Note: the PDK is modified. The flow below ran on IHP SG13G2 with a modified .lib file, in which the cells' delays, pin capacitances and power were randomly rescaled. The results are therefore not those of the original IHP SG13G2. The other PDK files (.lef, .gds, wire RC) are unchanged.

--- src/rtl/dmem_pkg.sv ---
// Shared definitions for the clocked data memory: access size encodings,
// controller states and the alignment check used by the top level.
package dmem_pkg;

   localparam logic [1:0] SZ_BYTE = 2'b00;
   localparam logic [1:0] SZ_HALF = 2'b01;
   localparam logic [1:0] SZ_WORD = 2'b10;
   localparam logic [1:0] SZ_RSVD = 2'b11;

   typedef enum logic [1:0] {
      INIT = 2'b00,
      IDLE = 2'b01,
      RESP = 2'b10
   } dmem_state_t;

   // Halves need an even address and words need a 4-byte aligned address;
   // bytes are always aligned and the reserved size is flagged elsewhere.
   function automatic logic isMisaligned(input logic [1:0] size, input logic [1:0] addrLo);
      logic mis;
      mis = 1'b0;
      case (size)
         SZ_HALF: mis = addrLo[0];
         SZ_WORD: mis = |addrLo;
         default: mis = 1'b0;
      endcase
      return mis;
   endfunction

endpackage

--- src/rtl/dmem_lane_align.sv ---
// Combinational lane steering for the data memory: picks and extends the
// load lanes out of a stored word, and builds byte enables plus the
// replicated store data for a lane-merged write.
module dmem_lane_align
   import dmem_pkg::*;
(
   input  logic [1:0]  size_i,
   input  logic        signed_i,
   input  logic [1:0]  addrLo_i,
   input  logic [31:0] rword_i,
   input  logic [31:0] wdata_i,
   output logic [31:0] loadData_o,
   output logic [3:0]  byteEn_o,
   output logic [31:0] storeData_o
);

   logic [7:0]  loadByte;
   logic [15:0] loadHalf;

   // Select the addressed lanes, right-align them and extend to 32 bits; the
   // store side replicates the low data bytes so any enabled lane sees them.
   always_comb begin
      loadByte    = rword_i[8*addrLo_i +: 8];
      loadHalf    = addrLo_i[1] ? rword_i[31:16] : rword_i[15:0];
      loadData_o  = '0;
      byteEn_o    = '0;
      storeData_o = '0;
      case (size_i)
         SZ_BYTE: begin
            loadData_o  = signed_i ? {{24{loadByte[7]}}, loadByte} : {24'b0, loadByte};
            byteEn_o    = 4'b0001 << addrLo_i;
            storeData_o = {4{wdata_i[7:0]}};
         end
         SZ_HALF: begin
            loadData_o  = signed_i ? {{16{loadHalf[15]}}, loadHalf} : {16'b0, loadHalf};
            byteEn_o    = addrLo_i[1] ? 4'b1100 : 4'b0011;
            storeData_o = {2{wdata_i[15:0]}};
         end
         SZ_WORD: begin
            loadData_o  = rword_i;
            byteEn_o    = 4'b1111;
            storeData_o = wdata_i;
         end
         default: begin
            loadData_o  = '0;
            byteEn_o    = '0;
            storeData_o = '0;
         end
      endcase
   end

endmodule

--- src/rtl/dmem_sync.sv ---
// Clocked data memory for the MEM stage: request/response handshake with a
// one-cycle registered response, byte/half/word accesses with extension,
// alignment and range checking, and an optional zero-fill sweep after reset.
module dmem_sync
   import dmem_pkg::*;
#(
   parameter int DEPTH      = 32,
   parameter int ADDR_W     = 32,
   parameter bit INIT_CLEAR = 1'b1
) (
   input  logic              clk,
   input  logic              rst_n,
   input  logic              req_valid,
   output logic              req_ready,
   input  logic              req_we,
   input  logic [1:0]        req_size,
   input  logic              req_signed,
   input  logic [ADDR_W-1:0] req_addr,
   input  logic [31:0]       req_wdata,
   output logic              rsp_valid,
   output logic [31:0]       rsp_rdata,
   output logic              rsp_err
);

   localparam int IDX_W = $clog2(DEPTH);

   logic [31:0]      mem_q [DEPTH];

   dmem_state_t      state_q;
   logic [IDX_W-1:0] sweepCnt_q;
   logic             ready_q;
   logic             rspValid_q;
   logic [31:0]      rspRdata_q;
   logic             rspErr_q;

   logic [IDX_W-1:0] wordIdx;
   logic             outOfRange;
   logic             reqErr;
   logic             accept;
   logic             sweepWe;
   logic             storeWe;
   logic [31:0]      loadData;
   logic [3:0]       byteEn;
   logic [31:0]      storeData;

   assign wordIdx    = req_addr[IDX_W+1:2];
   assign outOfRange = |(req_addr >> (IDX_W + 2));
   assign reqErr     = outOfRange || (req_size == SZ_RSVD) || isMisaligned(req_size, req_addr[1:0]);
   assign accept     = rst_n && (state_q == IDLE) && ready_q && req_valid;
   assign sweepWe    = rst_n && (state_q == INIT);
   assign storeWe    = accept && req_we && !reqErr;

   dmem_lane_align u_lane_align (
      .size_i      (req_size),
      .signed_i    (req_signed),
      .addrLo_i    (req_addr[1:0]),
      .rword_i     (mem_q[wordIdx]),
      .wdata_i     (req_wdata),
      .loadData_o  (loadData),
      .byteEn_o    (byteEn),
      .storeData_o (storeData)
   );

   // Array update: the zero-fill sweep owns the array while initialising,
   // otherwise an accepted error-free store merges its enabled lanes.
   always_ff @(posedge clk) begin
      if (sweepWe) begin
         mem_q[sweepCnt_q] <= '0;
      end else if (storeWe) begin
         for (int lane = 0; lane < 4; lane++) begin
            if (byteEn[lane]) begin
               mem_q[wordIdx][8*lane +: 8] <= storeData[8*lane +: 8];
            end
         end
      end
   end

   // Controller: sweep, wait for a request, then emit the one-cycle response
   // captured from the pre-write array at the accepting edge.
   always_ff @(posedge clk) begin
      if (!rst_n) begin
         state_q    <= INIT_CLEAR ? INIT : IDLE;
         sweepCnt_q <= '0;
         ready_q    <= 1'b0;
         rspValid_q <= 1'b0;
         rspRdata_q <= '0;
         rspErr_q   <= 1'b0;
      end else begin
         case (state_q)
            INIT: begin
               ready_q <= 1'b0;
               if (sweepCnt_q == IDX_W'(DEPTH - 1)) begin
                  sweepCnt_q <= '0;
                  state_q    <= IDLE;
                  ready_q    <= 1'b1;
               end else begin
                  sweepCnt_q <= sweepCnt_q + 1'b1;
               end
            end
            IDLE: begin
               rspValid_q <= 1'b0;
               if (accept) begin
                  state_q    <= RESP;
                  ready_q    <= 1'b0;
                  rspValid_q <= 1'b1;
                  rspErr_q   <= reqErr;
                  rspRdata_q <= (reqErr || req_we) ? 32'h0 : loadData;
               end else begin
                  ready_q <= 1'b1;
               end
            end
            RESP: begin
               state_q    <= IDLE;
               ready_q    <= 1'b1;
               rspValid_q <= 1'b0;
               rspRdata_q <= '0;
               rspErr_q   <= 1'b0;
            end
            default: begin
               state_q    <= IDLE;
               ready_q    <= 1'b0;
               rspValid_q <= 1'b0;
            end
         endcase
      end
   end

   assign req_ready = ready_q;
   assign rsp_valid = rspValid_q;
   assign rsp_rdata = rspRdata_q;
   assign rsp_err   = rspErr_q;

endmodule

--- config.mk ---
export PLATFORM = ihp-sg13g2
export DESIGN_NAME = dmem_sync
export DESIGN_NICKNAME = d
export VERILOG_FILES = /design/src/rtl/dmem_pkg.sv /design/src/rtl/dmem_lane_align.sv /design/src/rtl/dmem_sync.sv
export SDC_FILE = /design/constraint.sdc
export NUM_CORES = 1
export LEC_CHECK = 0
export ABC_AREA = 1
export BUFFER_PORTS_ARGS = -buffer_cell sg13g2_buf_4
export CAP_MARGIN = 20
export CORE_MARGIN = 17
export CORE_UTILIZATION = 40
export DETAILED_ROUTE_END_ITERATION = 10
export GPL_TIMING_DRIVEN = 1
export LIB_FILES = /design/modified/sg13g2_stdcell_typ_1p20V_25C.lib
export PLACE_DENSITY_LB_ADDON = 0.12
export SYNTH_ARGS = -nofsm -noshare
export SYNTH_HDL_FRONTEND = slang
export SYNTH_SLANG_ARGS = --single-unit
--- constraint.sdc ---
create_clock -name clk -period 2 [get_ports clk]
set_clock_uncertainty 0.1 [all_clocks]
set_input_delay 0.1 -clock clk [delete_from_list [all_inputs] [get_ports clk]]
set_output_delay 0.1 -clock clk [all_outputs]
set_load 0.02 [all_outputs]
--- ihp-sg13g2_excerpts/config.mk ---
# Some lines of ihp-sg13g2/config.mk
# A value set with ?= is a default, which the design's own settings replace.
export DONT_USE_CELLS += \
sg13g2_lgcp_1 \
sg13g2_sighold \
sg13g2_slgcp_1 \
sg13g2_dfrbp_2
export IO_PLACER_V ?= Metal2
export IO_PLACER_H ?= Metal3
export CORE_MARGIN ?= 17.5
export PLACE_DENSITY ?= 0.65
export MIN_ROUTING_LAYER    ?= Metal2
export MAX_ROUTING_LAYER    ?= Metal5
--- ihp-sg13g2_excerpts/tech.lef ---
# Some lines of ihp-sg13g2/lef/sg13g2_tech.lef
LAYER Metal2
  TYPE ROUTING ;
  DIRECTION VERTICAL ;
  PITCH 0.48 ;
  WIDTH 0.20 ;
END Metal2
LAYER Metal3
  TYPE ROUTING ;
  DIRECTION HORIZONTAL ;
  PITCH 0.42 ;
  WIDTH 0.20 ;
END Metal3
LAYER Metal4
  TYPE ROUTING ;
  DIRECTION VERTICAL ;
  PITCH 0.48 ;
  WIDTH 0.20 ;
END Metal4
LAYER Metal5
  TYPE ROUTING ;
  DIRECTION HORIZONTAL ;
  PITCH 0.42 ;
  WIDTH 0.20 ;
END Metal5
# Some lines of ihp-sg13g2/lef/sg13g2_stdcell.lef
SITE CoreSite
  CLASS CORE ;
  SIZE 0.48 BY 3.78 ;
END CoreSite
--- ihp-sg13g2_excerpts/setRC.tcl ---
# Some lines of ihp-sg13g2/setRC.tcl
# Resistance in kohm and capacitance in pF, per um of wire. Final timing uses extracted values instead.
set_layer_rc -layer Metal2 -resistance 2.53519E-03 -capacitance 1.69121E-04
set_layer_rc -layer Metal3 -resistance 1.54329E-03 -capacitance 1.82832E-04
set_layer_rc -layer Metal4 -resistance 6.31424E-04 -capacitance 1.66454E-04
set_layer_rc -layer Metal5 -resistance 6.84051E-04 -capacitance 8.57431E-05
set_wire_rc -signal -resistance 2.07259E-03 -capacitance 1.73072E-04
set_wire_rc -clock -resistance 2.48603E-03 -capacitance 1.44812E-04
--- ihp-sg13g2_excerpts/modified/cells.lib ---
/* modified .lib (not the original values) */
/* Excerpt of the modified library that the flow read. It holds, for a selection of cell families,
   the type with the most total area after synthesis (run 1). Some cells of the worst setup path
   after layout (run 1) are included. Some of that path's arcs have their delay table, with only the
   index points near the path's slews and loads. Further tables are examples, with their first few
   index points only. Other cells, attributes and tables are omitted. */
/* /design/modified/sg13g2_stdcell_typ_1p20V_25C.lib (modified) */
library (sg13g2_stdcell_typ_1p20V_25C) {
  delay_model : table_lookup;
  capacitive_load_unit (1,pf);
  leakage_power_unit : "1pW";
  time_unit : "1ns";
  voltage_unit : "1V";
  nom_voltage : 1.2;
  power_lut_template (POWER_7x7ds1) {
    variable_1 : input_transition_time;
    variable_2 : total_output_net_capacitance;
  }
  lu_table_template (TIMING_DELAY_7x7ds1) {
    variable_1 : input_net_transition;
    variable_2 : total_output_net_capacitance;
  }
  power_lut_template (passive_POWER_7x1ds1) {
    variable_1 : input_transition_time;
  }
  cell (sg13g2_a21oi_1) {
    area : 9.072;
    cell_leakage_power : 139.662;
    pin (Y) {
      direction : "output";
      function : "!((A1*A2)+B1)";
      timing () {
        related_pin : "A1";
        timing_sense : negative_unate;
        timing_type : combinational;
        cell_rise (TIMING_DELAY_7x7ds1) {
          index_1 ("0.0186, 0.0966");
          index_2 ("0.001, 0.0234, 0.039");
          values ( \
            "0.0408119, 0.155472, 0.2338", \
            "0.0632036, 0.183711, 0.262409" \
          );
        }
      }
    }
    pin (A1) {
      direction : "input";
      capacitance : 0.00232072;
    }
    pin (A2) {
      direction : "input";
      capacitance : 0.00234811;
    }
    pin (B1) {
      direction : "input";
      capacitance : 0.00221628;
    }
  }
  cell (sg13g2_and2_1) {
    area : 9.072;
    cell_leakage_power : 83.9421;
    pin (X) {
      direction : "output";
      function : "(A*B)";
      timing () {
        related_pin : "A";
        timing_sense : positive_unate;
        timing_type : combinational;
        cell_rise (TIMING_DELAY_7x7ds1) {
          index_1 ("0.0186, 0.0966, 0.174");
          index_2 ("0.001, 0.0234");
          values ( \
            "0.0404415, 0.0824", \
            "0.0600772, 0.102629", \
            "0.0729627, 0.116019" \
          );
        }
      }
    }
    pin (A) {
      direction : "input";
      capacitance : 0.00221203;
    }
    pin (B) {
      direction : "input";
      capacitance : 0.00220642;
    }
  }
  cell (sg13g2_buf_4) {
    area : 14.5152;
    pin (X) {
      direction : "output";
      function : "A";
      timing () {
        related_pin : "A";
        timing_sense : positive_unate;
        timing_type : combinational;
        cell_fall (TIMING_DELAY_7x7ds1) {
          index_1 ("0.0186, 0.0966, 0.174");
          index_2 ("0.001, 0.0936");
          values ( \
            "0.0643179, 0.130445", \
            "0.10284, 0.170007", \
            "0.128261, 0.197576" \
          );
        }
      }
    }
    pin (A) {
      direction : "input";
      capacitance : 0.00285066;
    }
  }
  cell (sg13g2_buf_8) {
    area : 23.5872;
    cell_leakage_power : 491.81;
    pin (X) {
      direction : "output";
      function : "A";
      internal_power () {
        related_pin : "A";
        rise_power (POWER_7x7ds1) {
          index_1 ("0.0186, 0.0966");
          index_2 ("0.001, 0.1872");
          values ( \
            "0.0332154, 0.0370142", \
            "0.0325611, 0.0351897" \
          );
        }
      }
    }
    pin (A) {
      direction : "input";
      capacitance : 0.00659565;
    }
  }
  cell (sg13g2_dfrbpq_1) {
    area : 48.9888;
    cell_leakage_power : 331.835;
    pin (Q) {
      direction : "output";
      function : "IQ";
      timing () {
        related_pin : "CLK";
        timing_sense : non_unate;
        timing_type : rising_edge;
        cell_rise (TIMING_DELAY_7x7ds1) {
          index_1 ("0.0186, 0.0966, 0.174");
          index_2 ("0.001, 0.0234");
          values ( \
            "0.146933, 0.208263", \
            "0.18225, 0.24412", \
            "0.206379, 0.268135" \
          );
        }
      }
    }
    pin (CLK) {
      direction : "input";
      capacitance : 0.00238192;
      internal_power () {
        rise_power (passive_POWER_7x1ds1) {
          index_1 ("0.0186, 0.0966, 0.174");
          values ( \
            "0.0138085, 0.0133256, 0.0133586" \
          );
        }
      }
    }
    pin (D) {
      direction : "input";
      capacitance : 0.00122087;
    }
    pin (RESET_B) {
      direction : "input";
      capacitance : 0.00437453;
    }
    ff (IQ,IQN) {
      clear : "RESET_B'";
      clocked_on : "CLK";
      next_state : "D";
    }
  }
  cell (sg13g2_inv_1) {
    area : 5.4432;
    cell_leakage_power : 63.0032;
    pin (Y) {
      direction : "output";
      function : "!(A)";
      timing () {
        related_pin : "A";
        timing_sense : negative_unate;
        timing_type : combinational;
        cell_fall (TIMING_DELAY_7x7ds1) {
          index_1 ("0.0186, 0.0966");
          index_2 ("0.001, 0.0234");
          values ( \
            "0.0176966, 0.0642119", \
            "0.0353189, 0.104886" \
          );
        }
      }
    }
    pin (A) {
      direction : "input";
      capacitance : 0.00252336;
    }
  }
  cell (sg13g2_mux2_1) {
    area : 18.144;
    cell_leakage_power : 229.095;
    pin (X) {
      direction : "output";
      function : "(!S*A0)+(S*A1)";
      timing () {
        related_pin : "A0";
        timing_sense : positive_unate;
        timing_type : combinational;
        cell_rise (TIMING_DELAY_7x7ds1) {
          index_1 ("0.0186, 0.0966");
          index_2 ("0.001, 0.0234");
          values ( \
            "0.055989, 0.106037", \
            "0.081157, 0.13144" \
          );
        }
      }
    }
    pin (A0) {
      direction : "input";
      capacitance : 0.00258591;
    }
    pin (A1) {
      direction : "input";
      capacitance : 0.00268269;
    }
    pin (S) {
      direction : "input";
      capacitance : 0.00469679;
    }
  }
  cell (sg13g2_nand2_1) {
    area : 7.2576;
    cell_leakage_power : 108.057;
    pin (Y) {
      direction : "output";
      function : "!(A*B)";
    }
    pin (A) {
      direction : "input";
      capacitance : 0.00251076;
    }
    pin (B) {
      direction : "input";
      capacitance : 0.00259096;
    }
  }
  cell (sg13g2_nand2b_1) {
    area : 9.072;
    pin (Y) {
      direction : "output";
      function : "!(!A_N*B)";
      timing () {
        related_pin : "B";
        timing_sense : negative_unate;
        timing_type : combinational;
        cell_fall (TIMING_DELAY_7x7ds1) {
          index_1 ("0.0966, 0.174, 0.3294");
          index_2 ("0.001, 0.0234");
          values ( \
            "0.0611691, 0.167966", \
            "0.0754259, 0.198831", \
            "0.0940075, 0.24977" \
          );
        }
      }
    }
    pin (A_N) {
      direction : "input";
      capacitance : 0.0019507;
    }
    pin (B) {
      direction : "input";
      capacitance : 0.00263207;
    }
  }
  cell (sg13g2_nor2_1) {
    area : 7.2576;
    cell_leakage_power : 111.947;
    pin (Y) {
      direction : "output";
      function : "!(A+B)";
      timing () {
        related_pin : "A";
        timing_sense : negative_unate;
        timing_type : combinational;
        cell_rise (TIMING_DELAY_7x7ds1) {
          index_1 ("0.0186, 0.0966");
          index_2 ("0.001, 0.0234, 0.039");
          values ( \
            "0.0285246, 0.117584, 0.178633", \
            "0.0446152, 0.138747, 0.200002" \
          );
        }
      }
      timing () {
        related_pin : "B";
        timing_sense : negative_unate;
        timing_type : combinational;
        cell_rise (TIMING_DELAY_7x7ds1) {
          index_1 ("0.0186, 0.0966, 0.174");
          index_2 ("0.001, 0.0234, 0.039");
          values ( \
            "0.0241017, 0.114161, 0.175424", \
            "0.0396564, 0.138168, 0.199499", \
            "0.0480585, 0.160785, 0.222992" \
          );
        }
      }
      internal_power () {
        related_pin : "B";
        rise_power (POWER_7x7ds1) {
          index_1 ("0.0186, 0.0966");
          index_2 ("0.001, 0.0234, 0.039");
          values ( \
            "0.00218997, 0.00259958, 0.00260204", \
            "0.00210819, 0.00235125, 0.00238608" \
          );
        }
      }
    }
    pin (A) {
      direction : "input";
      capacitance : 0.00243254;
    }
    pin (B) {
      direction : "input";
      capacitance : 0.00233525;
    }
  }
  cell (sg13g2_nor2b_1) {
    area : 9.072;
    pin (Y) {
      direction : "output";
      function : "!(A+!B_N)";
      timing () {
        related_pin : "A";
        timing_sense : negative_unate;
        timing_type : combinational;
        cell_rise (TIMING_DELAY_7x7ds1) {
          index_1 ("0.0186, 0.0966, 0.174");
          index_2 ("0.001, 0.0234");
          values ( \
            "0.024019, 0.1143", \
            "0.0396128, 0.138285", \
            "0.0480191, 0.161025" \
          );
        }
      }
    }
    pin (A) {
      direction : "input";
      capacitance : 0.00233878;
    }
    pin (B_N) {
      direction : "input";
      capacitance : 0.00181274;
    }
  }
  cell (sg13g2_nor3_1) {
    area : 9.072;
    pin (Y) {
      direction : "output";
      function : "!(A+B+C)";
      timing () {
        related_pin : "C";
        timing_sense : negative_unate;
        timing_type : combinational;
        cell_rise (TIMING_DELAY_7x7ds1) {
          index_1 ("0.0186, 0.0966");
          index_2 ("0.001, 0.0234");
          values ( \
            "0.0373796, 0.174014", \
            "0.054351, 0.194018" \
          );
        }
      }
    }
    pin (A) {
      direction : "input";
      capacitance : 0.00240878;
    }
    pin (B) {
      direction : "input";
      capacitance : 0.00241781;
    }
    pin (C) {
      direction : "input";
      capacitance : 0.00231901;
    }
  }
  cell (sg13g2_o21ai_1) {
    area : 9.072;
    cell_leakage_power : 139.304;
    pin (Y) {
      direction : "output";
      function : "!((A1+A2)*B1)";
      timing () {
        related_pin : "A1";
        timing_sense : negative_unate;
        timing_type : combinational;
        cell_rise (TIMING_DELAY_7x7ds1) {
          index_1 ("0.0186, 0.0966");
          index_2 ("0.001, 0.0234, 0.039");
          values ( \
            "0.0641678, 0.214682, 0.317745", \
            "0.0915344, 0.245791, 0.349125" \
          );
        }
      }
    }
    pin (A1) {
      direction : "input";
      capacitance : 0.00252866;
    }
    pin (A2) {
      direction : "input";
      capacitance : 0.00250545;
    }
    pin (B1) {
      direction : "input";
      capacitance : 0.00240722;
    }
  }
  cell (sg13g2_or2_1) {
    area : 9.072;
    cell_leakage_power : 93.0649;
    pin (X) {
      direction : "output";
      function : "(A+B)";
      timing () {
        related_pin : "A";
        timing_sense : positive_unate;
        timing_type : combinational;
        cell_rise (TIMING_DELAY_7x7ds1) {
          index_1 ("0.0186, 0.0966");
          index_2 ("0.001, 0.0234");
          values ( \
            "0.0411477, 0.0893089", \
            "0.0682772, 0.11682" \
          );
        }
      }
    }
    pin (A) {
      direction : "input";
      capacitance : 0.00175281;
    }
    pin (B) {
      direction : "input";
      capacitance : 0.00163096;
    }
  }
  cell (sg13g2_tiehi) {
    area : 7.2576;
    cell_leakage_power : 53.4208;
    pin (L_HI) {
      direction : "output";
      function : "1";
    }
  }
}
Results with the modified .lib:
# Use of the excerpt's cells after synthesis (run 1)
# cell n total_area_um2
set synth_cells_by_type {}
lappend synth_cells_by_type {dfrbpq_1 1066 52222.1}
lappend synth_cells_by_type {nor2_1 2480 17998.8}
lappend synth_cells_by_type {nor3_1 752 6822.1}
lappend synth_cells_by_type {buf_8 217 5118.4}
lappend synth_cells_by_type {a21oi_1 425 3855.6}
lappend synth_cells_by_type {buf_4 250 3628.8}
lappend synth_cells_by_type {nand2_1 320 2322.4}
lappend synth_cells_by_type {nor2b_1 134 1215.6}
lappend synth_cells_by_type {inv_1 162 881.8}
lappend synth_cells_by_type {o21ai_1 78 707.6}
lappend synth_cells_by_type {and2_1 33 299.4}
lappend synth_cells_by_type {or2_1 11 99.8}
lappend synth_cells_by_type {mux2_1 2 36.3}
lappend synth_cells_by_type {nand2b_1 3 27.2}
lappend synth_cells_by_type {tiehi 1 7.3}
lappend synth_cells_by_type {{other types (18)} 1642 21537.1}
lappend synth_cells_by_type {total 7576 116780.4}

# Cell delays on the worst setup path of the routed design (run 1)
# Extracted parasitics: loads include the wires, and delays are computed at the effective capacitance, not at the whole load.
dict set report layout_launch {
  path_kind {input -> register}
  input_arrival_ns 0.1000
}
# cell arc edges input_wire_delay_ns input_slew_ns output_load_pF cell_delay_ns
set layout_path_arcs {}
lappend layout_path_arcs {dlygate4sd3_1 A->X fall->fall 0.0001 0.0002 0.0114 0.3963}
lappend layout_path_arcs {buf_4 A->X fall->fall 0.0002 0.0636 0.0199 0.1000}
lappend layout_path_arcs {nor2_1 A->Y fall->rise 0.0004 0.0315 0.0105 0.0694}
lappend layout_path_arcs {nor2_1 A->Y rise->fall 0.0000 0.0708 0.0157 0.0580}
lappend layout_path_arcs {nor4_2 D->Y fall->rise 0.0004 0.0514 0.0115 0.0925}
lappend layout_path_arcs {nand2b_1 B->Y rise->fall 0.0002 0.1046 0.0031 0.0730}
lappend layout_path_arcs {nor2_1 B->Y fall->rise 0.0000 0.0411 0.0068 0.0525}
lappend layout_path_arcs {buf_1 A->X rise->rise 0.0000 0.0509 0.0032 0.0719}
lappend layout_path_arcs {inv_1 A->Y rise->fall 0.0000 0.0248 0.0064 0.0308}
lappend layout_path_arcs {nor3_1 C->Y fall->rise 0.0000 0.0235 0.0062 0.0700}
lappend layout_path_arcs {dlygate4sd3_1 A->X rise->rise 0.0000 0.0762 0.0032 0.3941}
lappend layout_path_arcs {buf_1 A->X rise->rise 0.0000 0.0362 0.0223 0.1233}
lappend layout_path_arcs {nor2b_1 B_N->Y rise->rise 0.0001 0.1010 0.0054 0.0902}
lappend layout_path_arcs {nor2b_1 A->Y rise->fall 0.0001 0.0427 0.0031 0.0232}
lappend layout_path_arcs {nor2b_1 A->Y fall->rise 0.0000 0.0162 0.0025 0.0294}
lappend layout_path_arcs {dlygate4sd3_1 A->X rise->rise 0.0000 0.0275 0.0023 0.3649}
dict set report layout_path_end {
  arrival_time_ns 2.1414
  required_ns 2.2106
  path_slack_ns 0.0693
}

Results with the modified .lib:
==> results.sh, run 1 <==
export IMPL_status="finished with violations"
export IMPL_violations="fanout limit"
export IMPL_root_buffer="buf_16"
export IMPL_holdWs_ns=0.109
export IMPL_setup_viol=0
export IMPL_hp_class="primary input to register"
export IMPL_max_freq_mhz=518
export IMPL_ys_flop_type="dfrbpq_1"
export IMPL_cap_viol_max_count=0
export IMPL_drive_above_1_share=0.188
export IMPL_maxSlewViolCount=0
export IMPL_preCtsSetupSlack_ns=-0.531
export IMPL_tap_cells=0
export IMPL_fin_cells=9924
export IMPL_fin_ws_ns=0.0693
export IMPL_sw_frac_of_total=0.154
export IMPL_cts_made_buffers=183
export IMPL_grt_overflow_total=0
export IMPL_regArea_mm2=0.0522
export IMPL_power_switching_mw=9.78
export IMPL_clk_latency_ns=0.42
export IMPL_portBuffers=105
export IMPL_yosysUniqueCellTypes=33
export IMPL_postPlaceCellArea_mm2=0.126
export IMPL_io_pins=106
export IMPL_start_util=0.403
export IMPL_globalRouteTotalUtil=0.114
export IMPL_peakVddDrop_mv=10.2
export IMPL_p_int_mw=53.7
export IMPL_num_rows=142
export IMPL_place_detailed_hpwl_mm=237
export IMPL_wl_per_cell_um=30.2
export IMPL_cp_required_ns=2.21
export IMPL_fin_crit_sh=0.965
export IMPL_dieArea_mm2=0.330
export IMPL_clkTransAtPathRegs_ns=0.02
export IMPL_critPathLaunchType="primary input"
export IMPL_grtUsagemetal2=0.264
export IMPL_ant_nets=0
export IMPL_antenna_found_initial=4
export IMPL_grt_first_pass_wirelength_mm=438
export IMPL_busiest_layer="Metal2"
export IMPL_max_slew_margin_rel=0.862
export IMPL_coreArea_mm2=0.290
export IMPL_die_h_um=574
export IMPL_synth_seq_cells=1066
export IMPL_synth_seq_area_share=0.447
export IMPL_drt_total_wl_mm=300
export IMPL_p_comb_frac=0.073
export IMPL_path_class="primary input to register"
export IMPL_use_metal4=0.00175
export IMPL_synth_warnings=1
export IMPL_placedCellCount=9582
export IMPL_synth_area_mm2=0.117
export IMPL_die_w_um=574
export IMPL_clock_path_buffers=4
export IMPL_multi_input_area_mm2=0.0503
export IMPL_first_global_vias=58439
export IMPL_utilization=0.480
export IMPL_cp_arrival_ns=2.14
export IMPL_drtPass1Iterations=5
export IMPL_drv_fanout=2
export IMPL_leakage_nw=9250
export IMPL_gp_congestion=0.472
export IMPL_timing_hold_violations_final=0
export IMPL_syn_to_final_growth_pct=19.2
export IMPL_crit_path_end_kind="register"
export IMPL_design_area_mm2=0.139
export IMPL_synthCells=7576
export IMPL_fin_crit_ns=1.93
export IMPL_path_max_fanout=5
export IMPL_drtIter0Drc=3283
export IMPL_tns_ns=0
export IMPL_fin_total_pwr_mw=63.5
export IMPL_avgSynthCellArea_um2=15.4
export IMPL_p_per_area_mw_per_mm2=456
export IMPL_worst_pin_slew_ns=0.345
export IMPL_pwr_share_clk=0.296
export IMPL_vias_per_cell=5.82
export IMPL_grt_start_max_net_pins=17
export IMPL_htreeDepth=5
export IMPL_nFillCells=17481
export IMPL_clock_sinks=1066
export IMPL_layout_nets=9984
export IMPL_cts_tree="done"
export IMPL_vias=57758
export IMPL_metal3_usage=0.195
export IMPL_drc=0
export IMPL_power_frac_seq=0.631
export IMPL_rsz0062_at_grt="true"
-- critical path, stage by stage --
cell           delay, ns
dlygate4sd3_1       0.40
buf_4               0.10
nor2_1              0.07
nor2_1              0.06
nor4_2              0.09
nand2b_1            0.07
nor2_1              0.05
buf_1               0.07
inv_1               0.03
nor3_1              0.07
dlygate4sd3_1       0.39
buf_1               0.12
nor2b_1             0.09
nor2b_1             0.02
nor2b_1             0.03
dlygate4sd3_1       0.36
-- layout by cell type (no fill, tap or decap) --
master,instances
mux2_1,2
inv_2,7
buf_1,919
dfrbpq_1,1066
nand3b_1,1
buf_4,212
nand2_1,320
a221oi_1,12
buf_16,200
inv_8,1
buf_2,702
nand3_1,26
nand2_2,14
inv_4,6
nor2_1,2400
tiehi,1066
antennanp,6
nor2b_1,133
a21oi_2,9
dlygate4sd3_1,45
buf_8,84
a21oi_1,423
o21ai_1,78
nor2b_2,2
nor3_2,105
or2_1,11
a22oi_1,91
inv_1,162
nor3_1,746
nor2_2,259
and2_1,33
nor4_1,520
nand4_1,1
nor4_2,259
nand2b_1,3
-- sequential cells by signal (all words and copies together) (netlist names) --
| name | cells |
|---|---|
| req_ready | 1 |
| rsp_valid | 1 |
| rsp_err | 1 |
| sweepCnt_q | 5 |
| mem_q | 1024 |
| state_q | 2 |
| rsp_rdata | 32 |
-- final timing paths --
kind / from / endpoint / slack [ns] / cells after the start
max: req_addr[0] / rsp_rdata[22] / 0.07 / 16
min: req_size[1] / mem_q[12][23] / 0.11 / 7
max reg2reg: req_ready / mem_q[23][25] / 0.07 / 18
min reg2reg: mem_q[1][14] / mem_q[1][14] / 0.14 / 2
-- routing by layer --
layer | wire length [um] | share of wire | up-vias
Metal5 | 418 | 0.0014 | -
Metal4 | 9840 | 0.033 | 20
Metal3 | 139000 | 0.46 | 1288
Metal2 | 151000 | 0.50 | 26687
Metal1 | - | - | 29763
-- power groups by stage --
stage               registers (mW)  logic (mW)  clock network, mW
finish                        40.0        4.66               18.8
global route                  40.2        5.26               19.8
CTS                           40.0        4.52               18.9
detailed placement            40.3        4.44                  0
global placement              40.3        4.39                  0
floorplan                     40.1        3.24                  0
-- timing repair --
| action | in CTS | in global routing |
|---|---|---|
| setup endpoints to repair | 718 | 1025 |
| pin swaps | 6 | 63 |
| gates resized for setup | 47 | 422 |
| endpoints found under the hold margin | 138 | 2 |
| setup buffers | 13 | 90 |
| hold buffers | 44 | 1 |
-- kinds of logic (layout without fill, tap and decap cells) --
family | after synthesis | count (layout) | share of synthesized area
flops | 1066 | 1066 | 0.447
mux | 2 | 2 | 0.000311
buf+inv | 1061 | 2338 | 0.127
other cells | 1 | 1072 | 0.0000621
compound gates | 613 | 613 | 0.0499
simple gates | 4833 | 4833 | 0.376
-- cell usage after synthesis (162+ instances only) --
library cell / n / area (um^2)
a21oi_1: 425 / 3860
buf_2: 328 / 2980
buf_4: 250 / 3630
buf_8: 217 / 5120
dfrbpq_1: 1066 / 52200
inv_1: 162 / 882
nand2_1: 320 / 2320
nor2_1: 2480 / 18000
nor2_2: 179 / 1950
nor3_1: 752 / 6820
nor4_1: 536 / 5840
nor4_2: 243 / 5290
-- area by class of cell --
class / instances / area share
clock buffer: 190 / 0.0619
multi-input combinational: 5448 / 0.361
sequential: 1066 / 0.375
inverter: 176 / 0.00730
timing repair buffer: 1972 / 0.139
antenna: 6 / 0.000235
tie: 1066 / 0.0556
(Power assumes the default switching activity.)
==> inputs of run 2 (changes only) <==
--- a/config.mk
+++ b/config.mk
@@ -9,11 +9,11 @@
 export BUFFER_PORTS_ARGS = -buffer_cell sg13g2_buf_4
 export CAP_MARGIN = 20
 export CORE_MARGIN = 17
-export CORE_UTILIZATION = 40
+export CORE_UTILIZATION = 45
 export DETAILED_ROUTE_END_ITERATION = 10
 export GPL_TIMING_DRIVEN = 1
 export LIB_FILES = /design/modified/sg13g2_stdcell_typ_1p20V_25C.lib
-export PLACE_DENSITY_LB_ADDON = 0.12
+export PLACE_DENSITY = 0.73
 export SYNTH_ARGS = -nofsm -noshare
 export SYNTH_HDL_FRONTEND = slang
 export SYNTH_SLANG_ARGS = --single-unit
Results with the modified .lib:
==> results.sh, run 2 (same netlist as run 1, synthesis figures left out) <==
export IMPL_status="finished with violations"
export IMPL_violations="fanout limit, setup timing"
export IMPL_layout_nets=9710
export IMPL_die_w_um=543
export IMPL_antenna_found_initial=0
export IMPL_cts_made_buffers=183
export IMPL_top_register="mem_q"
export IMPL_crit_top_cell="nor2_1"
export IMPL_fin_crit_ns=2.03
export IMPL_fin_total_pwr_mw=63.0
export IMPL_critPathLaunchType="primary input"
export IMPL_insertedDiodeCount=0
export IMPL_maxSlewViolCount=0
export IMPL_layout_commonest_cell="nor2_1"
export IMPL_critical_path_max_stage_delay_ns=0.46
export IMPL_max_slew_margin_rel=0.851
export IMPL_drtIter0Drc=4846
export IMPL_p_per_area_mw_per_mm2=467
export IMPL_path_class="primary input to register"
export IMPL_cap_viol_max_count=0
export IMPL_final_cell_mix="nor2_1 (2471), dfrbpq_1 (1066), tiehi (1066)"
export IMPL_hp_class="primary input to register"
export IMPL_rsz0062_at_grt="true"
export IMPL_worst_pin_slew_ns=0.374
export IMPL_root_buffer="buf_16"
export IMPL_num_rows=134
export IMPL_drt_total_wl_mm=279
export IMPL_syn_to_final_growth_pct=15.6
export IMPL_start_util=0.453
export IMPL_die_h_um=543
export IMPL_clkTransAtPathRegs_ns=0.03
export IMPL_largest_reg_flops=1024
export IMPL_cts_tree="done"
export IMPL_r2r_start="req_ready"
export IMPL_drtPass1Iterations=5
export IMPL_wl_per_cell_um=29.0
export IMPL_coreArea_mm2=0.258
export IMPL_cp_slowest_cell="dlygate4sd3_1"
export IMPL_vias_per_cell=6.13
export IMPL_first_global_vias=57663
export IMPL_holdWs_ns=0.0982
export IMPL_clock_path_buffers=4
export IMPL_grt_overflow_total=0
export IMPL_crit_path_end_kind="register"
export IMPL_utilization=0.524
export IMPL_gp_congestion=0.505
export IMPL_drv_fanout=1
export IMPL_cp_required_ns=2.20
export IMPL_peakVddDrop_mv=9.08
export IMPL_place_detailed_hpwl_mm=217
export IMPL_timing_hold_violations_final=0
export IMPL_clk_latency_ns=0.41
export IMPL_portBuffers=105
export IMPL_hp_start="req_wdata[17]"
export IMPL_htreeDepth=5
export IMPL_startpoint="req_size[0]"
export IMPL_setup_viol=15
export IMPL_fin_crit_sh=1.02
export IMPL_leakage_nw=7720
export IMPL_globalRouteTotalUtil=0.119
export IMPL_clock_sinks=1066
export IMPL_tap_cells=0
export IMPL_vias=59076
export IMPL_ant_nets=0
export IMPL_grt_first_pass_wirelength_mm=419
export IMPL_max_freq_mhz=491
export IMPL_dieArea_mm2=0.295
export IMPL_drc=0
export IMPL_crit_buf_inv=7
export IMPL_crit_family="buffers and inverters"
export IMPL_io_pins=106
export IMPL_fin_ws_ns=-0.0346
export IMPL_crit_chain="buf_4 -> dlygate4sd3_1 -> nor2_1 -> buf_1 -> a22oi_1 -> inv_1 -> a21oi_1 -> dlygate4sd3_1 -> nor2_1 -> buf_2 -> buf_2 -> nor4_1 -> nor2_1"
export IMPL_drive_above_1_share=0.161
export IMPL_path_max_fanout=8
export IMPL_cp_arrival_ns=2.23
export IMPL_grt_start_max_net_pins=17
run 2: cell types whose count changed in the layout (fill, tap and decap cells not counted), moves of 7 or more:
cell / change
nor2_1: +71
buf_4: -31
buf_2: -121
buf_8: -67
buf_16: -7
nor2_2: -71
nor4_1: +9
nor4_2: -9
buf_1: -46
run 2: repair_timing:
| action | 4_1_cts | 5_1_grt |
|---|---|---|
| setup buffers | 11 | 55 |
| resized for setup | 30 | 219 |
| setup endpoints to repair | 792 | 996 |
| pin swaps | 10 | 28 |
| hold buffers | 43 | 1 |
| endpoints found under the hold margin | 159 | 1 |
run 2: worst paths after layout:
path / end / slack, ns / cells past startpoint
worst max-delay path: mem_q[17][27] / -0.03 / 13
worst min register to register: mem_q[3][29] / 0.14 / 2
worst max register to register: mem_q[1][25] / 0.08 / 17
worst min-delay path: mem_q[12][17] / 0.1 / 6
run 2: metal layers:
layer	GRT usage	share of wire	vias to the layer above	wire length, um
Metal1	-	-	29217	-
Metal2	0.282	0.48	27244	135000
Metal3	0.188	0.44	2570	122000
Metal4	0.0140	0.079	45	22100
Metal5	0.000137	0.0015	-	429
run 2: metrics by stage:
stage,setup TNS [ns],std cells,setup WS (ns),cell area (um^2)
2_1_floorplan,0,8641,0.423,125000
3_3_place_gp,-82.32,9346,-0.305,124000
3_5_place_dp,-127.89,9346,-0.321,124000
4_1_cts,0,9591,0.00229,134000
5_1_grt,-3.05,9645,-0.0669,135000
6_report,-0.320,9645,-0.0346,135000
run 2: worst min-delay path, delay by kind of cell:
kind,cells,cell delay (ns)
buffers and inverters,2,0.21
and+or+nand+nor,3,0.19
AOI/OAI and AO/OA,1,0.08
run 2: power breakdown:
| group | internal (mW) | switching, mW |
|---|---|---|
| sequential | 39.4 | 0.623 |
| clock | 12.4 | 6.06 |
| combinational | 1.73 | 2.82 |
run 2: cell type report:
cell class	count	area (um^2)
clock buffers	189	8570
clock inverters	2	18.1
fillers	14393	123000
inverters	176	1030
multi-input cells	5448	49900
flip-flops and latches	1066	52200
tie cells	1066	7740
repair buffers	1698	15500
==> inputs of run 3 (changes only) <==
--- a/config.mk
+++ b/config.mk
@@ -6,6 +6,7 @@
 export NUM_CORES = 1
 export LEC_CHECK = 0
 export ABC_AREA = 1
+export ABC_CLOCK_PERIOD_IN_PS = 1750
 export BUFFER_PORTS_ARGS = -buffer_cell sg13g2_buf_4
 export CAP_MARGIN = 20
 export CORE_MARGIN = 17
@@ -13,7 +14,7 @@
 export DETAILED_ROUTE_END_ITERATION = 10
 export GPL_TIMING_DRIVEN = 1
 export LIB_FILES = /design/modified/sg13g2_stdcell_typ_1p20V_25C.lib
-export PLACE_DENSITY = 0.73
+export PLACE_DENSITY = 0.75
 export SYNTH_ARGS = -nofsm -noshare
 export SYNTH_HDL_FRONTEND = slang
 export SYNTH_SLANG_ARGS = --single-unit
==> constraint.sdc (replaced) <==
create_clock -name clk -period 1.75 [get_ports clk]
set_clock_uncertainty 0.1 [all_clocks]
set_input_delay 0.0875 -clock clk [delete_from_list [all_inputs] [get_ports clk]]
set_output_delay 0.0875 -clock clk [all_outputs]
set_load 0.02 [all_outputs]
Results with the modified .lib:
==> results.sh, run 3 (same netlist as run 1, synthesis figures left out) <==
export IMPL_root_buffer="buf_16"
export IMPL_drt_metal2_wl_mm=140
export IMPL_cts_made_buffers=183
export IMPL_drtIter0Drc=5420
export IMPL_ff2ff_path_depth=16
export IMPL_multi_input_area_mm2=0.0517
export IMPL_ff2ff_setup_slack_ns=-0.24
export IMPL_insertedDiodeCount=0
export IMPL_top_register="mem_q"
export IMPL_max_freq_mhz=504
export IMPL_gp_congestion=0.532
export IMPL_io_pins=106
export IMPL_cp_arrival_ns=2.18
export IMPL_htreeDepth=5
export IMPL_postPlaceCellArea_mm2=0.126
export IMPL_path_class="register to register"
export IMPL_placedCellCount=9546
export IMPL_utilization=0.553
export IMPL_drc=0
export IMPL_drt_total_wl_mm=299
export IMPL_hp_class="primary input to register"
export IMPL_syn_to_final_growth_pct=22.0
export IMPL_wl_per_cell_um=30.1
export IMPL_fin_crit_ns=1.99
export IMPL_portBuffers=105
export IMPL_fin_crit_sh=1.13
export IMPL_regArea_mm2=0.0522
export IMPL_die_w_um=543
export IMPL_clkTransAtPathRegs_ns=0.02
export IMPL_num_rows=134
export IMPL_drv_fanout=1
export IMPL_tap_cells=0
export IMPL_tns_ns=-142.69
export IMPL_path_max_fanout=8
export IMPL_p_per_area_mw_per_mm2=510
export IMPL_die_h_um=543
export IMPL_ant_nets=0
export IMPL_start_util=0.453
export IMPL_preCtsSetupSlack_ns=-0.513
export IMPL_dieArea_mm2=0.295
export IMPL_clk_latency_ns=0.41
export IMPL_metal4_length_mm=30.3
export IMPL_min_path_cells=6
export IMPL_fin_total_pwr_mw=72.6
export IMPL_antenna_found_initial=1
export IMPL_peakVddDrop_mv=12.7
export IMPL_design_area_mm2=0.142
export IMPL_cap_viol_max_count=0
export IMPL_coreArea_mm2=0.258
export IMPL_critPathLaunchType="register"
export IMPL_dr_wl_metal3_mm=125
export IMPL_layout_commonest_cell="nor2_1"
export IMPL_violations="fanout limit, setup timing"
export IMPL_grt_overflow_total=0
export IMPL_vias_per_cell=6.27
export IMPL_setup_viol=1026
export IMPL_worst_pin_slew_ns=0.430
export IMPL_drtPass1Iterations=5
export IMPL_crit_path_end_kind="register"
export IMPL_vias=62155
export IMPL_cp_required_ns=1.94
export IMPL_nFillCells=13611
export IMPL_first_global_vias=59511
export IMPL_status="finished with violations"
export IMPL_rsz0062_at_grt="true"
export IMPL_timing_hold_violations_final=0
export IMPL_fin_ws_ns=-0.236
export IMPL_leakage_nw=7490
export IMPL_layout_nets=9981
export IMPL_fin_cells=9915
export IMPL_holdWs_ns=0.0675
export IMPL_grt_start_max_net_pins=17
export IMPL_max_slew_margin_rel=0.828
export IMPL_globalRouteTotalUtil=0.124
export IMPL_place_detailed_hpwl_mm=223
export IMPL_maxSlewViolCount=0
export IMPL_clock_sinks=1066
export IMPL_final_cell_mix="nor2_1 (2167), dfrbpq_1 (1066), tiehi (1066)"
export IMPL_cts_tree="done"
export IMPL_grt_first_pass_wirelength_mm=435
export IMPL_drive_above_1_share=0.219
export IMPL_largest_reg_flops=1024
export IMPL_clock_path_buffers=4
-- run 3: changes by cell type in the layout (fill, tap and decap cells not counted), sizes merged --
cell,previous run,this run
dlygate4sd3,42,27
inv,178,176
buf,1845,2132
-- run 3: report_power, final --
group / internal [mW] / total [mW] / switching, mW
clock: 14.2 / 21.1 / 6.92
combinational: 2.26 / 5.69 / 3.43
sequential: 45.1 / 45.8 / 0.762
total: 61.5 / 72.6 / 11.1
-- run 3: critical path: stages, from the launching register on --
cell and delay, ns:
dfrbpq_1 0.16, nand3_1 0.07, buf_2 0.11, nor3_2 0.08, nand2_2 0.09, nor4_2 0.16
buf_8 0.14, nor2_2 0.02, a21oi_2 0.14, nand3_1 0.17, buf_2 0.15, buf_16 0.10
buf_2 0.09, buf_8 0.09, buf_8 0.08, nor4_2 0.08, nor2_2 0.04
-- run 3: area by class of cell --
type / instances / area share
Sequential cell: 1066 / 0.367
Timing Repair Buffer: 1969 / 0.149
Tie cell: 1066 / 0.0543
Multi-Input combinational cell: 5448 / 0.363
Clock buffer: 190 / 0.0605
Inverter: 176 / 0.00720
-- run 3: routing by layer --
metal | track usage | vias to the layer above | share of wire
Metal5 | 0.00272 | - | 0.0076
Metal4 | 0.0161 | 110 | 0.10
Metal3 | 0.191 | 3511 | 0.42
Metal2 | 0.296 | 28722 | 0.47
Metal1 | - | 29812 | -
-- run 3: path summary, 6_finish.rpt --
kind,from,end
worst max-delay path,req_ready,mem_q[18][27]
worst min-delay path,req_wdata[10],mem_q[13][10]
worst max register to register,req_ready,mem_q[18][27]
worst min register to register,mem_q[2][25],mem_q[2][25]
-- run 3: what timing repair did --
| action | in CTS | in global routing |
|---|---|---|
| resized for setup | 580 | 426 |
| setup buffers | 97 | 65 |
| hold endpoints to repair | 97 | 0 |
| pin swaps | 81 | 79 |
| endpoints found under the setup margin | 1024 | 1027 |
| hold buffers | 27 | 0 |
